$ cat config.mk
export PLATFORM = asap7
export DESIGN_NAME = pwm_voice_mixer
export DESIGN_NICKNAME = d
export VERILOG_FILES = /design/src/rtl/pwm_voice_mixer.sv
export SDC_FILE = /design/constraint.sdc
export NUM_CORES = 1
export LEC_CHECK = 0
export BUFFER_PORTS_ARGS = -buffer_cell BUFx2_ASAP7_75t_R
export CORE_MARGIN = 1.5
export CORE_UTILIZATION = 30
export CORNER = BC
export CTS_CLUSTER_SIZE = 16
export DETAILED_ROUTE_END_ITERATION = 10
export SYNTH_ARGS = -nofsm -noshare
export SYNTH_HDL_FRONTEND = slang
export SYNTH_SLANG_ARGS = --single-unit
export TNS_END_PERCENT = 30
$ cat constraint.sdc
# times in ps, capacitances in fF
create_clock -name clk -period 940 [get_ports clk]
set_input_delay 94 -clock clk [delete_from_list [all_inputs] [get_ports clk]]
set_output_delay 94 -clock clk [all_outputs]
set_load 10 [all_outputs]
$ cat src/rtl/pwm_voice_mixer.sv
// Eight-voice square-wave tone mixer feeding a glitch-free PWM DAC.
// Each voice latches its register only at a half-period boundary, so tones never glitch mid-cycle.
module pwm_voice (
  input  logic        clk,
  input  logic        rst,
  input  logic        tick,
  input  logic [15:0] reg_val,
  output logic [15:0] sh,
  output logic        sq
);
  logic [11:0] cnt;

  always_ff @(posedge clk) begin
    if (rst) begin
      sh  <= '0;
      cnt <= '0;
      sq  <= 1'b0;
    end else if (tick) begin
      if (sh[11:0] == 12'd0) begin
        sq  <= 1'b0;
        cnt <= '0;
        sh  <= reg_val;
      end else if (cnt == 12'd0) begin
        // Half-period boundary: the only point where new period/volume take effect
        sh <= reg_val;
        if (reg_val[11:0] == 12'd0) begin
          sq <= 1'b0;
        end else begin
          sq  <= ~sq;
          cnt <= reg_val[11:0] - 12'd1;
        end
      end else begin
        cnt <= cnt - 12'd1;
      end
    end
  end
endmodule

module pwm_voice_mixer #(
  parameter int CLK_DIV  = 50,
  parameter int PWM_BITS = 8
) (
  input  logic        clk,
  input  logic        rst,
  input  logic [15:0] pwm_reg0,
  input  logic [15:0] pwm_reg1,
  input  logic [15:0] pwm_reg2,
  input  logic [15:0] pwm_reg3,
  input  logic [15:0] pwm_reg4,
  input  logic [15:0] pwm_reg5,
  input  logic [15:0] pwm_reg6,
  input  logic [15:0] pwm_reg7,
  output logic        audio_out,
  output logic        sample_strobe,
  output logic [7:0]  mix_level,
  output logic [7:0]  voice_state
);
  localparam int NUM_VOICES = 8;
  localparam int DIV_W      = $clog2(CLK_DIV);

  logic [DIV_W-1:0]                 div_cnt;
  logic                             tick;
  logic [NUM_VOICES-1:0][15:0]      regs;
  logic [NUM_VOICES-1:0][15:0]      sh;
  logic [7:0]                       mix_sum;
  logic [PWM_BITS-1:0]              pwm_cnt;
  logic [PWM_BITS-1:0]              duty;

  assign regs = {pwm_reg7, pwm_reg6, pwm_reg5, pwm_reg4,
                 pwm_reg3, pwm_reg2, pwm_reg1, pwm_reg0};
  assign tick = (div_cnt == DIV_W'(CLK_DIV - 1));

  always_ff @(posedge clk) begin
    if (rst)       div_cnt <= '0;
    else if (tick) div_cnt <= '0;
    else           div_cnt <= div_cnt + DIV_W'(1);
  end

  for (genvar gi = 0; gi < NUM_VOICES; gi++) begin : g_voice
    pwm_voice u_voice (
      .clk     (clk),
      .rst     (rst),
      .tick    (tick),
      .reg_val (regs[gi]),
      .sh      (sh[gi]),
      .sq      (voice_state[gi])
    );
  end

  always_comb begin
    mix_sum = '0;
    for (int i = 0; i < NUM_VOICES; i++)
      if (voice_state[i]) mix_sum = mix_sum + {4'd0, sh[i][15:12]};
  end

  // Duty only changes at the frame wrap, so each frame emits exactly duty high clocks
  always_ff @(posedge clk) begin
    if (rst) begin
      mix_level     <= '0;
      pwm_cnt       <= '0;
      duty          <= '0;
      sample_strobe <= 1'b0;
      audio_out     <= 1'b0;
    end else begin
      mix_level     <= mix_sum;
      pwm_cnt       <= pwm_cnt + PWM_BITS'(1);
      sample_strobe <= (pwm_cnt == '1);
      if (pwm_cnt == '1) duty <= PWM_BITS'(mix_level);
      audio_out     <= (pwm_cnt < duty);
    end
  end
endmodule

# After elaboration in Yosys (flattened, before gate mapping)
# Cells that the tools add are included.
dict set report word_totals {
  reg_bits 264
  inputBits 130
  output_inout_bits 18
  elab_cells 195
}
dict set report classes {
  add_sub_neg 25
  order_cmp 1
  n_eq_ne 10
  muxes 72
  n_bitwise 8
  n_reduce_logical 49
}
# op n
set ops {}
lappend ops {{$logic_not 12->1} 24}
lappend ops {{$mux 12} 24}
lappend ops {{$mux 16} 16}
lappend ops {{$sub 12x1->12 const B} 16}
lappend ops {{$add 8x4->8} 7}
lappend ops {{$mux 8} 7}
lappend ops {{$reduce_and 2->1} 16}
lappend ops {{$mux 1} 24}
lappend ops {{$ne 3x2->1 const B} 8}
lappend ops {{$reduce_bool 2->1} 8}
lappend ops {{$add 8x1->8 const B} 1}
lappend ops {{$eq 8x8->1 const B} 1}
lappend ops {{$lt 8x8->1} 1}
lappend ops {{$not 1->1} 8}
lappend ops {{$add 6x1->6 const B} 1}
lappend ops {{$eq 6x6->1 const B} 1}
lappend ops {{$mux 4} 1}
lappend ops {{$reduce_or 2->1} 1}

# Longest topological paths before layout
# Gate-level depths: netlist of run 1.
dict set report depth {
  ltp_word 15
  depth_mapped 32
  ltp_nobuf 31
}

# By module
# From an unflattened synthesis of run 1, not the netlist that was laid out.
dict set report hier_totals {
  cells_unflattened 1981
  area_unflattened_um2 243.894
}
# module n_inst cells_per_inst area_each_um2 seq_area_each_um2
set by_module_without_submodules {}
lappend by_module_without_submodules {pwm_voice 8 212 26.040 8.456}
lappend by_module_without_submodules {pwm_voice_mixer 1 285 35.575 8.748}

# Worst setup path before layout of run 1
# OpenSTA, ideal clock, no wires.
dict set report synth_timing {
  kind {reg-to-reg}
  start {register g_voice[0].u_voice.sq}
  end {register mix_level[5]}
  setup_ps 15.2
  arrival_time_ps 685.0
  t_required_ps 924.8
  path_slack_ps 239.8
  path_stages_with_launch 33
  path_buffers 1
  synth_period_minus_slack_ps 700.2
  cell_sequence {DFFHQNx1 -> BUFx3 -> OR3x1 -> FAx1 -> INVx1 -> FAx1 -> INVx1 -> OAI21x1 -> FAx1 -> AND2x2 -> NOR2x1 -> FAx1 -> OR2x2 -> OA31x2 -> INVx1 -> FAx1 -> AND2x2 -> AOI21x1 -> FAx1 -> NAND2x1 -> OAI21x1 -> INVx1 -> FAx1 -> NAND2x1 -> OA21x2 -> FAx1 -> INVx1 -> FAx1 -> NOR2x1 -> AND3x1 -> OA21x2 -> AO21x1 -> OA31x2}
}
dict set report synth_via {
  elab_chain_cells 15
}
# item line_no
set synth_rtl {}
lappend synth_rtl {{from (decl)} 9} ;# output logic sq
lappend synth_rtl {{from (signal assigned)} 29} ;# sq <= ~sq;
lappend synth_rtl {{$mux 4 (*)} 93} ;# if (voice_state[i]) mix_sum = mix_sum + {4'd0, sh[i][15:12]};
lappend synth_rtl {{$add 8x4->8} 93}
lappend synth_rtl {{$mux 8 (*)} 93}
lappend synth_rtl {{$add 8x4->8} 93}
lappend synth_rtl {{$mux 8 (*)} 93}
lappend synth_rtl {{$add 8x4->8} 93}
lappend synth_rtl {{$mux 8 (*)} 93}
lappend synth_rtl {{$add 8x4->8} 93}
lappend synth_rtl {{$mux 8 (*)} 93}
lappend synth_rtl {{$add 8x4->8} 93}
lappend synth_rtl {{$mux 8 (*)} 93}
lappend synth_rtl {{$add 8x4->8} 93}
lappend synth_rtl {{$mux 8 (*)} 93}
lappend synth_rtl {{$add 8x4->8} 93}
lappend synth_rtl {{$mux 8 (*)} 93}
lappend synth_rtl {{to (signal assigned)} 105} ;# mix_level <= mix_sum;
lappend synth_rtl {{to (decl)} 55} ;# output logic [7:0] mix_level,
# Every way passes the cells marked *; elsewhere a longest branch is shown, timed or not.
# A chain may end at the register's enable or synchronous reset.

# Worst setup path after layout of run 1
# Ends and elaborated chain as after synthesis.

==> out/metrics.yaml, run 1 <==
run_status:
  status: "completed"
clock_tree:
  clk_path_buf_depth: 3
  cts_setup_buffers: 0
  insertion_delay_ps: 69
  numCtsBuffers: 20
  cts_hold_buf: 0
  cts_tree: "done"
  cts_resized: 0
  clk_pin_slew_worst_paths_ps: 11
  htree_levels: 1
  clock-sinks: 262
  cts-root-buf: "BUFx8"
drt:
  first_iter_violations: 335
  route.detailed.vias_per_inst: 7.56
  antenna_left: 0
  first_pass_iters: 4
  wire_per_inst_microns: 2.39
  totalWireLength_microns: 4740
  drc: 0
  routed-via-count: 15000
global_routing:
  grt_util_m2_pct: 14.7
  use_m3_pct: 12.2
  grt_max_degree: 180
  grt_pass1_vias: 13600
  top_usage_layer: "M2"
  grt_util_m4_pct: 1.37
  grt_usage_pct: 6.20
  grt-ovfl-total: 0
  grt_pass1_wl_microns: 7300
finish:
  diodes: 0
  finalInstanceArea_sq_um: 233
  nNetsFinal: 1884
  drive_gt1_share_pct: 35.3
  final_cell_count_no_fill: 1982
  areaGrowthSynthToFinish_pct: 8.73
placed_design:
  dp_cells: 1958
  dpl_cell_area_sq_um: 226
  portBuffers: 146
  gp_congestion: 0.582
  hpwlAfterDp_microns: 3480
timing:
  whs_ps: 36.0
  grt_setup_unrepaired: "false"
  slew_headroom_pct: 27.8
  setup_tns_ps: 0
  maxSlewViolCount: 0
  setup_violations: 0
  skew_ps: 7.21
  hold_violations: 0
  fin_crit_sh_pct: 78.6
  finalCriticalPeriod_ps: 739
  worst_pin_slew_ps: 231
  fmax_mhz: 1350
worst_setup_path:
  crit_path_frequent_cell: "FAx1"
  crit_buf_inv: 5
  cp_top_family: "adder cells"
  slowest_stage: "DFFHQNx1"
  start_kind: "flop"
  critical_path_arrival_ps: 796
  critPathMaxStageDelay_ps: 57
  crit_required_ps: 997
  critPathCaptureType: "flop"
  crit_type: "flop to flop"
  cp_max_fo: 8
synthesis:
  synth-seq-area-share_pct: 35.7
  netlist_instances: 1649
  yosys_warnings: 1
  ys_dominant_reg_cell: "DFFHQNx1"
  ys_async_sr_fraction_pct: 0
  netlist_area_sq_um: 214
  ys_seq_elements: 262
  synth_cell_types: 49
  syn_nets: 1797
  avgSynthCellArea_sq_um: 0.130
pwr:
  p_leak_nw: 155
  p_per_area_nw_per_um2: 3610
  ir_drop_uv: 2130
  power.total_uw: 839
floorplan:
  row_count: 98
  ioPinCount: 148
  design.die.area_sq_um: 882
  core-area_sq_um: 706
  fp.dieW_microns: 29.7
  initial_utilization_pct: 30.3
  dieHeight_microns: 29.7
job:
  max_cap_viol_count: 0
min_path:
  hp-class: "flop to flop"
final cells by class:
cell class                 instances  area, sq um
fill                            3198          473
multi-input combinational       1129          123
sequential                       262         76.4
timing repair buffer             151         11.6
inverter                         171         7.63
tap                              246         7.17
clock buffer                      21         6.30
clock inverter                     1        0.146
tie                                1       0.0437
routing by layer:
| layer | vias up | wire, microns |
|---|---|---|
| M4 | 157 | 326 |
| M7 | - | 0 |
| M5 | 6 | 216 |
| M3 | 600 | 2240 |
| M2 | 8336 | 1960 |
| M6 | 0 | 0 |
| M1 | 5883 | - |
worst register-to-register path: cells and delay by family, from the launching register on:
kind            cells  stage delay (ps)
compound gates      8              126
flops               1               57
simple gates        9              171
fa+ha+maj           9              314
buf+inv             5               63
kinds of logic (layout without fill, tap and decap cells):
| kind of cell | after synthesis | after routing | share of synthesized area, % |
|---|---|---|---|
| AND/OR/NAND/NOR | 617 | 617 | 27.2 |
| AO/OA/AOI/OAI | 395 | 395 | 21.4 |
| flip-flops | 262 | 262 | 35.7 |
| buffers and inverters | 257 | 344 | 6.62 |
| XOR/XNOR | 91 | 91 | 6.84 |
| adder cells (fa/ha/maj) | 26 | 26 | 2.21 |
| other | 1 | 1 | 0.0204 |
per-stage QoR:
| step | setup WS [ps] | utilization [%] |
|---|---|---|
| floorplan | 240 | - |
| global placement | 205 | 31.9 |
| detailed placement | 196 | 31.9 |
| CTS | 199 | 32.9 |
| global route | 164 | 33.0 |
| finish | 201 | 33.0 |
placed cells by master, fill, tap and decap left out, types with 2 or more instances in the layout:
cell type  Yosys  layout
DFFHQNx1     262     262
NAND2x1      172     172
INVx1        165     164
BUFx2         75     146
OA211x2      144     144
AND2x2        94      94
NOR2x1        80      80
AO21x1        76      76
XNOR2x2       61      61
AND4x1        48      48
OR2x2         45      45
OR3x1         42      42
OR4x1         36      36
OAI21x1       32      32
AND3x1        32      32
OAI22x1       32      32
AO22x1        28      28
OA21x2        28      28
XOR2x2        27      27
AND5x1        24      24
OR5x1         20      20
BUFx16f        0      20
FAx1          18      18
AOI21x1       16      16
AOI22x1       14      14
AO32x1        14      14
AND4x2         9       9
MAJx2          8       8
NAND3x1        7       7
INVx2          4       4
XNOR2x1        3       3
OA31x2         3       3
INVx3          2       3
AO21x2         3       3
BUFx8          0       3
AO221x1        2       2
BUFx3          8       2
Yosys cell counts, types with 36 or more instances:
library cell	instances	area, sq um
OA211x2	144	16.8
NOR2x1	80	7.00
INVx1	165	7.22
BUFx2	75	5.47
AO21x1	76	6.65
OR4x1	36	3.67
AND4x1	48	4.90
AND2x2	94	8.22
DFFHQNx1	262	76.4
XNOR2x2	61	9.78
OR2x2	45	3.94
NAND2x1	172	15.0
OR3x1	42	3.67
sequential cells by signal, summed over array words and instances (netlist names):
| register | cells |
|---|---|
| mix_level | 7 |
| duty | 7 |
| sample_strobe | 1 |
| g_voice.u_voice.sq | 8 |
| g_voice.u_voice.cnt | 96 |
| div_cnt | 6 |
| audio_out | 1 |
| pwm_cnt | 8 |
| g_voice.u_voice.sh | 128 |
power by group:
group / switching [mW] / internal, mW / total [mW] / leakage [nW]
clock: 0.158 / 0.190 / 0.348 / 6.46
combinational: 0.0336 / 0.0337 / 0.0674 / 106
sequential: 0.00116 / 0.422 / 0.423 / 43.2
total: 0.193 / 0.646 / 0.839 / 155
path summary, 6_finish.rpt:
| path | from | slack, ps | cells after the start | to |
|---|---|---|---|---|
| min reg2reg | mix_level[0] | 36 | 1 | duty[0] |
| max reg2reg | g_voice[0].u_voice.sq | 201 | 31 | mix_level[5] |
| max | g_voice[0].u_voice.sq | 201 | 31 | mix_level[5] |
| min | mix_level[0] | 36 | 1 | duty[0] |
Note: power is estimated with default switching activity, not from simulation.
==> run 2, diff against run 1 <==
clock period = 660 ps   (was 940 ps; I/O delays follow)
==> out/metrics.yaml, run 2 (same netlist as run 1, synthesis figures left out) <==
run_status:
  status: "finished with violations"
  violations: "setup timing"
worst_setup_path:
  crit_required_ps: 718
  critical_path_arrival_ps: 723
  critPathMaxStageDelay_ps: 45
  crit_buf_inv: 5
  start_kind: "flop"
  crit_type: "flop to flop"
  cp_max_fo: 4
  cp_top_family: "adder cells"
  critPathCaptureType: "flop"
  slowest_stage: "FAx1"
  crit_path_frequent_cell: "FAx1"
global_routing:
  grt_pass1_vias: 14100
  grt_max_degree: 112
  grt_usage_pct: 6.24
  grt-ovfl-total: 0
  grt_pass1_wl_microns: 7360
placed_design:
  dp_cells: 1974
  gp_congestion: 0.599
  hpwlAfterDp_microns: 3510
  dp_slack_ps: -30.9
  portBuffers: 146
timing:
  hold_violations: 0
  grt_setup_unrepaired: "true"
  skew_ps: 6.65
  setup_violations: 1
  worst_pin_slew_ps: 216
  fin_crit_sh_pct: 101
  finalCriticalPeriod_ps: 665
  fin_ws_ps: -4.80
  slew_headroom_pct: 32.4
  maxSlewViolCount: 0
  setup_tns_ps: -4.80
  whs_ps: 17.5
  fmax_mhz: 1500
floorplan:
  fp.dieW_microns: 29.7
  dieHeight_microns: 29.7
  initial_utilization_pct: 30.3
  ioPinCount: 148
  core-area_sq_um: 706
  design.die.area_sq_um: 882
  row_count: 98
min_path:
  hp-class: "input pin to flop"
finish:
  layout_common_cells: "DFFHQNx1 (262), NAND2x1 (172), INVx1 (162)"
  top_regs: "g_voice.u_voice.sh (128), g_voice.u_voice.cnt (96)"
  ff_latch_area_sq_um: 76.4
  final_cell_count_no_fill: 2001
  largest-register: "g_voice.u_voice.sh"
  multi_input_area_sq_um: 123
  drive_gt1_share_pct: 36.1
  layout_commonest_cell: "DFFHQNx1"
  largest_reg_flops: 128
  areaGrowthSynthToFinish_pct: 9.31
  fillers: 3232
  nNetsFinal: 1903
  diodes: 0
drt:
  first_iter_violations: 333
  route.detailed.vias_per_inst: 7.44
  drc: 0
  first_pass_iters: 4
  wire_per_inst_microns: 2.39
  antenna_left: 0
  routed-via-count: 14900
  totalWireLength_microns: 4780
clock_tree:
  cts-root-buf: "BUFx8"
  clk_path_buf_depth: 3
  clock-sinks: 262
  htree_levels: 1
  numCtsBuffers: 20
  insertion_delay_ps: 68
  cts_hold_buf: 0
  cts_tree: "done"
  clk_pin_slew_worst_paths_ps: 13
pwr:
  clkPwrFrac_pct: 41.6
  ir_drop_uv: 1990
  p_per_area_nw_per_um2: 5110
  comb_power_share_pct: 7.9
  internal-power_uw: 919
  p_sw_uw: 275
  seqPwrFrac_pct: 50.5
  p_leak_nw: 158
  p_sw_share_pct: 23.1
job:
  max_cap_viol_count: 0
## run 2: cell types whose count changed in the layout (fill, tap and decap cells not counted), sizes merged
cell,before,now
BUF,172,191
## run 2: worst paths after layout
| check | from | to | slack (ps) | cells after the start |
|---|---|---|---|---|
| max | g_voice[0].u_voice.sq | mix_level[5] | -5 | 31 |
| min | pwm_reg6[15] | g_voice[6].u_voice.sh[15] | 18 | 2 |
| max reg2reg | g_voice[0].u_voice.sq | mix_level[5] | -5 | 31 |
| min reg2reg | mix_level[6] | duty[6] | 33 | 1 |
## run 2: metrics by stage
step,utilization [%],area (sq um),power (mW)
floorplan,-,214,0.686
global placement,32.1,227,0.716
detailed placement,32.1,227,0.716
CTS,33.1,234,1.21
global route,33.1,234,1.23
finish,33.1,234,1.19
## run 2: what timing repair did
action	in CTS	in global routing
setup buffers	4	1
pin swaps	5	2
resized for setup	1	1
endpoints found under the setup margin	3	4
## run 2: final cells by class
type	instances	area share, %
Tap cell	246	3.07
Sequential cell	262	32.7
Clock buffer	21	2.69
Timing Repair Buffer	170	5.47
Clock inverter	1	0.0624
Tie cell	1	0.0187
Multi-Input combinational cell	1129	52.7
Inverter	171	3.27
## run 2: power by group through the flow
stage | logic, mW | registers (mW) | clock network [mW]
2_1_floorplan | 0.0651 | 0.621 | 0
3_3_place_gp | 0.0942 | 0.621 | 0
3_5_place_dp | 0.0946 | 0.621 | 0
4_1_cts | 0.0949 | 0.603 | 0.507
5_1_grt | 0.0988 | 0.602 | 0.525
6_report | 0.0948 | 0.603 | 0.497
## run 2: per-layer routing
metal | routed length, microns | up-vias | GRT usage, %
M4 | 333 | 167 | 1.42
M7 | 0 | - | 0
M3 | 2270 | 618 | 12.6
M5 | 229 | 6 | 2.07
M1 | - | 5923 | -
M6 | 0 | 2 | 0
M2 | 1950 | 8166 | 14.3
